## src/rtl/shift_sin_pout.sv

```systemverilog
// Serial-in, parallel-out byte receiver with a one-deep holding register.
// Define SHIFT_SIN_POUT_OVERRUN_EN to add the sticky overrun flag output.
module shift_sin_pout #(
    parameter bit MSB_FIRST = 1'b1
) (
    input  logic       clk,
    input  logic       reset,
    input  logic       sin,
    input  logic       sen,
    input  logic       sclr,
    input  logic       dack,
    output logic [7:0] dout,
    output logic       dready,
    output logic [2:0] bitcnt
`ifdef SHIFT_SIN_POUT_OVERRUN_EN
    ,
    output logic       overrun
`endif
);

    logic [7:0] sr;
    logic [2:0] cnt;
    logic [7:0] shifted;
    logic       complete;

    // Shift direction decides whether the first bit ends up in dout[7] or dout[0].
    assign shifted  = MSB_FIRST ? {sr[6:0], sin} : {sin, sr[7:1]};
    assign complete = sen && !sclr && (cnt == 3'd7);
    assign bitcnt   = cnt;

    always_ff @(posedge clk) begin
        if (reset) begin
            sr  <= 8'h00;
            cnt <= 3'd0;
        end else if (sclr) begin
            sr  <= 8'h00;
            cnt <= 3'd0;
        end else if (sen) begin
            sr  <= shifted;
            cnt <= cnt + 3'd1;
        end
    end

    // dready/dack: dout is offered while dready=1 and is taken on any edge
    // with dack=1; a completing byte always replaces the held one, even on
    // the acknowledging edge.
    always_ff @(posedge clk) begin
        if (reset) begin
            dout   <= 8'h00;
            dready <= 1'b0;
        end else if (complete) begin
            dout   <= shifted;
            dready <= 1'b1;
        end else if (dack && dready) begin
            dready <= 1'b0;
        end
    end

`ifdef SHIFT_SIN_POUT_OVERRUN_EN
    always_ff @(posedge clk) begin
        if (reset || sclr) begin
            overrun <= 1'b0;
        end else if (complete && dready && !dack) begin
            overrun <= 1'b1;
        end
    end
`endif

endmodule

```

## config.mk

```make
export PLATFORM = ihp-sg13g2
export DESIGN_NAME = shift_sin_pout
export DESIGN_NICKNAME = d
export VERILOG_FILES = /design/src/rtl/shift_sin_pout.sv
export SDC_FILE = /design/constraint.sdc
export NUM_CORES = 1
export LEC_CHECK = 0
export ABC_AREA = 1
export ABC_CLOCK_PERIOD_IN_PS = 1200
export BUFFER_PORTS_ARGS = -buffer_cell sg13g2_buf_4
export CELL_PAD_IN_SITES_DETAIL_PLACEMENT = 1
export CELL_PAD_IN_SITES_GLOBAL_PLACEMENT = 2
export CORE_MARGIN = 20
export CORE_UTILIZATION = 35
export DETAILED_ROUTE_END_ITERATION = 8
export PLACE_DENSITY = 0.88
export SLEW_MARGIN = 20
export SYNTH_ARGS = -nofsm -noshare
export SYNTH_HDL_FRONTEND = slang
export SYNTH_SLANG_ARGS = --single-unit
export TNS_END_PERCENT = 30
```

## constraint.sdc

```tcl
create_clock -name clk -period 1.2 [get_ports clk]
set_input_delay 0.06 -clock clk [delete_from_list [all_inputs] [get_ports clk]]
set_output_delay 0.06 -clock clk [all_outputs]
set_load 0.02 [all_outputs]
```

# [Word level (Yosys, flattened, before mapping)]
# Cells that the tools add are included.
[word_totals] regBits=19 output_inout_bits=12 wordCells=14
[classes] addsub=1 eq_ne=1 n_mux=2 n_reduce_logical=6
[ops] op="3-bit by 1-bit adder with 3-bit output, second input constant" n=1
[ops] op="3-bit == test, second input constant" n=1
[ops] op="1-bit logical AND" n=3
[ops] op="1-bit two-way mux" n=2
[ops] op="2-bit nonzero test" n=1
[ops] op="2-bit OR reduction" n=1
[ops] op="1-bit zero test" n=1

# [Longest topological paths before layout]
# Gate-level depths: netlist of the first run.
[depth] ltp_word=4 mapped_depth=6 depth_no_buf=5

# [Least setup slack after synthesis of the first run]
# OpenSTA, ideal clock, no wires.
[synth_timing] path_type="register -> register" from="reg cnt[2] (netlist: bitcnt[2])" to="reg dout[0]" setup_ps=119 arrival_ps=708 required_ps=1081 path_slack_ps=373 stages_incl_launch_ff=6 period_less_slack_ps=827 path_cell_list="dfrbpq_1 inv_4 nor2_2 nand2_2 nand2b_1 nor2b_2"
[synth_via] elab_chain_len=2
[synth_lines] item="start, declared" line_no="22" rtl="logic [2:0] cnt;"
[synth_lines] item="start signal, assigned" line_no="40" rtl="cnt <= cnt + 3'd1;"
[synth_lines] item="3-bit == test" line_no="28" rtl="assign complete = sen && !sclr && (cnt == 3'd7);"
[synth_lines] item="1-bit logical AND" line_no="28"
[synth_lines] item="end signal, assigned" line_no="52" rtl="dout <= shifted;"
[synth_lines] item="end, declared" line_no="12" rtl="output logic [7:0] dout,"
# No other way between the ends.
# A chain may end at the register's enable or synchronous reset.

# [Worst setup path after layout of the first run]
[layout_timing] from="reg cnt[0] (netlist: bitcnt[0])" to="reg dout[6]"
# The elaborated chain is that of the path after synthesis.

==> results of run 1 <==
worst max path at each step:
| stage | cells past startpoint | slack [ps] | endpoint | startpoint |
|---|---|---|---|---|
| after detailed placement | 6 | 300 | dout[6] | bitcnt[0] |
| after floorplan | 5 | 370 | dout[0] | bitcnt[2] |
| after CTS | 6 | 260 | dout[6] | bitcnt[0] |
| after global placement | 6 | 340 | dout[1] | bitcnt[0] |
| after global routing | 6 | 180 | dout[5] | bitcnt[0] |
| final | 6 | 270 | dout[6] | bitcnt[0] |
registers in the layout, summed over array words and instances, names as in the netlist:
register	count
dout	8
sr	7
bitcnt	3
dready	1
power by group:
part / switching (mW) / internal, mW
logic: 0.0312 / 0.0198
registers: 0.00326 / 0.862
clock network: 0.138 / 0.0853
metrics by stage:
step                      area (sq um)  std cells  hold slack [ps]  power (mW)  util (%)
after floorplan                   1700        112              113       0.906         -
after CTS                         2040        140             31.3        1.15      47.6
after detailed placement          1970        133              203       0.929      46.0
after global placement            1970        133              201       0.928      46.0
after global routing              2040        140             29.7        1.18      47.6
final                             2040        140             37.5        1.14      47.6
critical path, stage by stage, from the launching register on:
cell	delay [ps]
dfrbpq_1	210
nand2_1	90
nor2b_2	130
nand2_2	70
buf_1	140
nand2b_1	60
nor2b_2	100
kinds of logic after synthesis:
group                  after synthesis  share of synthesized area [%]
AOI/OAI and AO/OA                   16                           9.25
buffers and inverters               14                           5.43
DFF                                 19                           59.3
other                                1                          0.462
and+or+nand+nor                     44                           25.5
final cells by class:
class                           instances  area (sq um)
Tie cell                               19           138
Inverter                               13          76.2
Clock buffer                            5          45.4
Timing Repair Buffer                   23           299
Clock inverter                          1          5.44
Sequential cell                        19           931
Fill cell                             316          2250
Multi-Input combinational cell         60           546
per-layer routing:
layer,share of wire [%],vias up
Metal4,0,0
Metal2,56,297
Metal1,-,386
Metal5,0,-
Metal3,44,0
layout by cell type, fill, tap and decap left out, drive strengths merged, types with 8 or more instances in the layout:
cell type	Yosys	routed
nand2b	9	9
nand3	8	8
tiehi	1	19
buf	1	27
nand2	11	11
inv	13	14
dfrbpq	19	19
nor2b	10	10
a21oi	8	8
o21ai	8	8
==> results.md, run 1 <==
Setup path:
- The type of element launching the critical path is a flop.
- The largest fanout on the critical path is 8.
- The kind of critical path is flop to flop.
- The critical register-to-register path endpoint is dout[6].
- The worst path required time is 1270 ps.
- STA puts the critical path data arrival time at 1000 ps.
- Counting cells, the worst reg-to-reg path comes to 6.
- The startpoint of the lowest-slack register-to-register path is bitcnt[0].
- The nature of the critical path endpoint is a flop.
- The register-to-register setup slack is 270 ps.

STA:
- The worst path uses 77.2% of the clock period.
- The worst max-slew margin expressed relative to the limit is 92.9%.
- The number of pins with negative max-slew slack in the final report came to 0.
- Setup repair after global routing left no endpoint under its margin.
- The worst setup slack after layout is 274 ps.
- The routed design could run at a clock period as short as 926 ps.
- The max-fanout violation count is 0.
- For the final database, setup skew stands at 6.76 ps.
- Static timing analysis puts the maximum clock frequency at 1.08 GHz.
- The final number of hold-violating endpoints is 0.
- The post-route setup TNS is 0 ps.
- Setup violations remaining at the end of the flow were counted as 0.
- For the pin with the worst max-slew slack, the measured transition is 177 ps.

Detailed routing:
- The iteration-0 DRC count of the detailed router is 19.
- For this run, design rule violations remaining after detail routing come to 0.
- The first TritonRoute pass finished after 3 iterations.
- After detailed routing, the wire length on Metal2 is 1.54 mm.
- The number of vias per cell after detailed routing is 4.88.
- The length of routed Metal4 wiring is 0 um.
- The post-route antenna net violation count is 0.
- The total wire length after detailed routing is 2.73 mm.
- The routed length on Metal3 is 1.19 mm.
- The vias after detailed routing is 683.
- After detailed routing, the average wire length per cell comes to 19.5 um.

Clocking:
- The clock drives 19 sinks.
- The post-CTS repair timing setup buffer count is 0.
- The clock latency reported for the late side of the worst-skew pair is 200 ps.
- The clock tree synthesis step divided the H-tree into 2 levels.
- Buffers inserted to repair hold after CTS numbered 1.
- The tree is rooted in a buf_2.
- Counting the buffers created by CTS gives 5.
- The clock-pin slew on the worst setup and hold paths is 60 ps.
- The clock tree from TritonCTS is built.
- The total of cells resized after clock tree synthesis is 0.
- The longest clock path from root to sink contains 2 buffers.

Synthesis:
- Counting flops and latches in the post-synthesis netlist gives 19.
- The warning count from the yosys run is 1.
- The mean instance size in the synthesized netlist is 16.7 sq um.
- The area of the mapped netlist is 0.00157 sq mm.
- The most frequent cell after synthesis is dfrbpq_1.
- After synthesis, the most frequently instantiated cells are 19 x dfrbpq_1, 12 x inv_1, 10 x nand2_1.
- After technology mapping, the gate count stands at 94.
- Ranked by total cell area, the synthesized netlist is headed by dfrbpq_1 59%, nand2b_1 5.2%, a21oi_1 4.6%, nand2_1 4.6%, nand3_1 4.6%.
- The largest total area in the synthesized netlist belongs to dfrbpq_1.
- The area share of the largest cell type after synthesis is 59.3%.
- Summing the sequential cell areas from Yosys gives 59.3% of the chip area.
- In the synthesized netlist the dominant register cell turns out to be dfrbpq_1.
- After synthesis, the netlist uses 16 different library cells.

Pwr:
- Summed over all cells, the static leakage comes to 135 nW.
- The maximum vdd ir drop is 7.81 mV.
- The power per cell area is 559 mW/mm^2.

Place:
- The final estimated routing congestion in global placement is 0.458.
- The count of buffers added on input and output ports is 17.
- The setup slack at placement is 295 ps.
- The post-detailed-placement half-perimeter wirelength is 2.20 mm.

Worst hold path:
- The worst hold endpoint is sr[4].
- The worst hold path stage count is 2.
- The start point of the worst hold path is sen.
- The classification of the worst-slack hold path is input port to flop.

Floorplan:
- The core region is 0.00429 sq mm.
- The width of the die is 107 um.
- 18 I/O pins were placed.
- After floorplanning, the core was divided into 17 placement rows.
- The tapcell count is 0.
- The die footprint is 0.0114 sq mm.
- The initial cell density of the core is 36.6%.
- The vertical die dimension is 107 um.

Global routing:
- The initial antenna violation count is 0.
- Global routing used 9.63% of the available Metal2 tracks.
- The global-route wire length before repair is 4.38 mm.
- The via count of the first global-routing pass was 731.
- The total overflow left after global routing is 0.
- The global-route Metal4 utilization is 0%.
- The global-route track usage on Metal3 is 5.81%.
- In this run the most used layer during global routing was Metal2.
- For this run, the total global-route usage over all layers was measured as 3.74%.
- The largest net degree at the start of global routing is 9.

Finish:
- The diode insertion count for antenna repair is 0.
- Cells with a size suffix above 1 make up 22.1% of the layout.
- Relative to the synthesized area, the layout overhead comes to 30.1%.
- After the last flow step, the layout net total stands at 147.

Job:
- Across the run, the number of max-cap violations was 0.

Status:
- The run finished with clean final reports.
No activity file was read; power rests on OpenSTA's default activity.
==> run 2, diff against run 1 <==
--- a/config.mk
+++ b/config.mk
@@ -5,15 +5,15 @@
 export SDC_FILE = /design/constraint.sdc
 export NUM_CORES = 1
 export LEC_CHECK = 0
-export ABC_AREA = 1
-export ABC_CLOCK_PERIOD_IN_PS = 1200
+export ABC_AREA = 0
+export ABC_CLOCK_PERIOD_IN_PS = 1000
 export BUFFER_PORTS_ARGS = -buffer_cell sg13g2_buf_4
 export CELL_PAD_IN_SITES_DETAIL_PLACEMENT = 1
 export CELL_PAD_IN_SITES_GLOBAL_PLACEMENT = 2
 export CORE_MARGIN = 20
 export CORE_UTILIZATION = 35
 export DETAILED_ROUTE_END_ITERATION = 8
-export PLACE_DENSITY = 0.88
+export PLACE_DENSITY = 0.85
 export SLEW_MARGIN = 20
 export SYNTH_ARGS = -nofsm -noshare
 export SYNTH_HDL_FRONTEND = slang
==> constraint.sdc (replaced) <==
create_clock -name clk -period 1 [get_ports clk]
set_input_delay 0.05 -clock clk [delete_from_list [all_inputs] [get_ports clk]]
set_output_delay 0.05 -clock clk [all_outputs]
set_load 0.02 [all_outputs]
==> results.md, run 2 <==
Global routing:
- The largest net degree at the start of global routing is 9 (unchanged).
- The initial antenna violation count was 0 (unchanged).
- The global-route congestion overflow total is 0 (unchanged).
- The via count of the first global-routing pass came to 655 (was 731).
- The total routing usage reported by global routing is 3.31% (was 3.74%).
- The global-route wire length before repair came to 3.88 mm (was 4.38 mm).

Floorplan:
- The die footprint is 0.0115 sq mm (was 0.0114 sq mm).
- The total core area is 0.00429 sq mm (unchanged).
- The tapcell count is 0 (unchanged).
- The count of pins on the block boundary is 18 (unchanged).
- The number of rows created at floorplan is 17 (unchanged).
- The vertical die dimension is 107 um (about the same).
- The initial cell density of the core is 36.7% (was 36.6%).
- The width of the die is 107 um (about the same).

Synthesis:
- The combinational family with the most area after synthesis is simple AND/OR/NAND/NOR gates (unchanged).
- The area share of the largest cell type after synthesis was 59.1% (was 59.3%).
- The cell taking the most area after synthesis is dfrbpq_1 (unchanged).
- The share of synthesized cell area in and, or, nand and nor gates was 22.0% (was 25.5%).
- The proportion of synthesized area in mux cells is 9.22% (was 0%).
- The mean instance size in the synthesized netlist was 19.0 sq um (was 16.7 sq um).
- The number of storage elements in the synthesis netlist is 19 (unchanged).
- The flip-flop cell with the highest count after synthesis is dfrbpq_1 (unchanged).
- The number of distinct library cell variants in the gate-level netlist after synthesis is 15 (was 16).
- The post-synthesis xor/xnor area fraction is 2.76% (was 0%).
- The warning count from the yosys run was 1 (unchanged).
- Top post-synthesis cells by area: dfrbpq_1 59%, nor2b_1 10%, mux2_1 9.2%, nand2b_1 5.2%, a21oi_1 4.0% (was dfrbpq_1 59%, nand2b_1 5.2%, a21oi_1 4.6%, nand2_1 4.6%, nand3_1 4.6%).
- The synthesized instance count came to 83 (was 94).
- The area of the mapped netlist is 0.00157 sq mm (about the same).
- The most frequent cell after synthesis is dfrbpq_1 (unchanged).
- Leading cell types by count after synthesis: 19 x dfrbpq_1, 18 x nor2b_1, 9 x nand2b_1 (was 19 x dfrbpq_1, 12 x inv_1, 10 x nand2_1).
- The proportion of synthesized chip area in sequential cells was 59.1% (was 59.3%).
- The complex-gate fraction of the synthesized area is 4.61% (was 9.25%).

STA:
- The maximum frequency from static timing analysis came to 1.10 GHz (was 1.08 GHz).
- The max-fanout violation count is 0 (unchanged).
- The clock period minus final worst setup slack is 913 ps (was 926 ps).
- The number of pins with negative max-slew slack in the final report is 0 (unchanged).
- Setup repair after global routing missed its margin: false (unchanged).
- The slew of the pin with the lowest slew margin was 225 ps (was 177 ps).
- The worst clock skew on the final layout came to 9.12 ps (was 6.76 ps).
- The post-route clock period utilization is 91.3% (was 77.2%).
- The post-route setup TNS came to 0 ps (unchanged).
- The setup-violating endpoint count in the final report came to 0 (unchanged).
- The worst max-slew margin expressed relative to the limit is 91.0% (was 92.9%).
- The final number of hold-violating endpoints is 0 (unchanged).

Job:
- The max-capacitance violation count came to 0 (unchanged).

Setup path:
- The slowest cell on the critical path is dfrbpq_1 (unchanged).
- Crit-path cells: nand3_1 > nor2_2 > mux2_1 (was nand2_1 > nor2b_2 > nand2_2 > buf_1 > nand2b_1 > nor2b_2).
- The buffers plus inverters on the worst setup path is 0 (was 1).
- The critical path's largest stage delay is 230 ps (was 210 ps).
- The largest fanout on the critical path is 8 (unchanged).
- The largest delay contributor family on the critical path is simple AND/OR/NAND/NOR gates (unchanged).
- The arrival time of the worst setup path came to 980 ps (was 1000 ps).
- The nature of the critical path endpoint is a flop (unchanged).
- The kind of critical path was flop to flop (unchanged).
- The type of element launching the critical path is a flop (unchanged).
- The worst path required time is 1070 ps (was 1270 ps).

Clocking:
- The post-CTS repair timing setup buffer count came to 0 (unchanged).
- The clock-pin slew on the worst setup and hold paths is 60 ps (about the same).
- The clock net sink count is 19 (unchanged).
- The clock latency reported for the late side of the worst-skew pair is 190 ps (was 200 ps).
- The buffer levels on the longest clock path is 2 (unchanged).
- The count of H-tree levels built during CTS is 2 (unchanged).
- The total of cells resized after clock tree synthesis was 0 (unchanged).
- The quantity of hold-fixing buffers added after cts came to 0 (was 1).
- The clock tree from TritonCTS is built (unchanged).
- The library cell used as clock root buffer is buf_2 (unchanged).
- The number of buffers inserted during clock tree synthesis came to 5 (unchanged).

Detailed routing:
- The wire length the detailed router placed on Metal2 came to 1.39 mm (was 1.54 mm).
- The iteration-0 DRC count of the detailed router came to 21 (was 19).
- The post-route antenna net violation count is 0 (unchanged).
- The length of routed Metal4 wiring came to 0 um (unchanged).
- The routed length per instance was 19.7 um (was 19.5 um).
- The remaining design rule violation count was 0 (unchanged).
- The routed length on Metal3 is 1.10 mm (was 1.19 mm).
- The highest signal layer in the routed design is Metal3 (unchanged).
- The total wire length after detailed routing is 2.48 mm (was 2.73 mm).
- The vias after detailed routing is 599 (was 683).
- The number of vias per cell after detailed routing came to 4.75 (was 4.88).
- The number of detailed-routing iterations run before antenna repair is 2 (was 3).

Pwr:
- The maximum vdd ir drop is 4.91 mV (was 7.81 mV).
- The static leakage is 139 nW (was 135 nW).
- The power per cell area is 669 mW/mm^2 (was 559 mW/mm^2).

Place:
- The total of buffers placed on input and output ports is 17 (unchanged).
- The instance area at placement is 0.00197 sq mm (about the same).
- The post-detailed-placement half-perimeter wirelength is 1.98 mm (was 2.20 mm).
- The final estimated routing congestion in global placement is 0.477 (was 0.458).

Finish:
- The count of nets after finishing came to 133 (was 147).
- The count of fill cells added during filler insertion is 298 (was 316).
- Most frequent cells in the layout: 19 x dfrbpq_1, 19 x tiehi, 18 x nor2b_1 (was 19 x dfrbpq_1, 19 x tiehi, 17 x buf_4).
- The area growth from synthesis to layout is 28.1% (was 30.1%).
- The register with the most flip-flops is dout (unchanged).
- The share of post-route cells with drive strength above 1 is 18.3% (was 22.1%).
- The final design instance area without fill is 0.00202 sq mm (was 0.00204 sq mm).
- The diode insertion count for antenna repair is 0 (unchanged).
- The flip-flop count of the largest register, all copies and words added is 8 (unchanged).

Worst hold path:
- The classification of the worst-slack hold path is input port to flop (unchanged).

Status:
- Outcome: complete, no violations (unchanged).
[run 2: cells by family after synthesis]
kind of cell,count (synthesis)
AO/OA/AOI/OAI,8
XOR/XNOR,3
buffers and inverters,4
flip-flops,19
multiplexers,8
other,1
AND/OR/NAND/NOR,40
[run 2: layout make-up]
cell class              count  area [sq um]  share of cell area (%)
flip-flops and latches     19           931                    46.1
clock inverters             1          5.44                   0.270
clock buffers               5          45.4                    2.25
multi-input cells          59           608                    30.1
repair buffers             23           290                    14.4
tie cells                  19           138                    6.83
[run 2: worst reg2reg max path, stage delays in order, from the launching register on]
cell and delay [ps]:
dfrbpq_1 230, nand3_1 130, nor2_2 220, mux2_1 210
[run 2: power breakdown]
| part | total [mW] | internal, mW | switching, mW |
|---|---|---|---|
| combinational | 0.0546 | 0.0253 | 0.0293 |
| clock | 0.268 | 0.103 | 0.166 |
| sequential | 1.03 | 1.03 | 0.00247 |
| total | 1.35 | 1.15 | 0.197 |
[run 2: routing by layer]
| layer | global-route usage, % | up-vias |
|---|---|---|
| Metal1 | - | 347 |
| Metal5 | 0 | - |
| Metal3 | 5.13 | 0 |
| Metal2 | 8.53 | 252 |
| Metal4 | 0 | 0 |
[run 2: path summary, 6_finish.rpt]
kind | cells past startpoint | end | slack, ps | startpoint
worst max-delay path | 3 | dout[6] | 90 | bitcnt[0]
worst min-delay path | 3 | sr[0] | 40 | sin
worst max register to register | 3 | dout[6] | 90 | bitcnt[0]
worst min register to register | 2 | sr[1] | 310 | sr[0]
[run 2: per-stage QoR]
| step | utilization, % | instances | hold WS (ps) | total power [mW] | setup WS [ps] |
|---|---|---|---|---|---|
| 2_1_floorplan | - | 101 | 160 | 1.08 | 63.8 |
| 3_3_place_gp | 45.9 | 120 | 237 | 1.10 | 122 |
| 3_5_place_dp | 45.9 | 120 | 242 | 1.10 | 102 |
| 4_1_cts | 47.1 | 126 | 36.4 | 1.36 | 72.5 |
| 5_1_grt | 47.1 | 126 | 34.6 | 1.39 | 15.2 |
| 6_report | 47.1 | 126 | 41.1 | 1.35 | 87.4 |
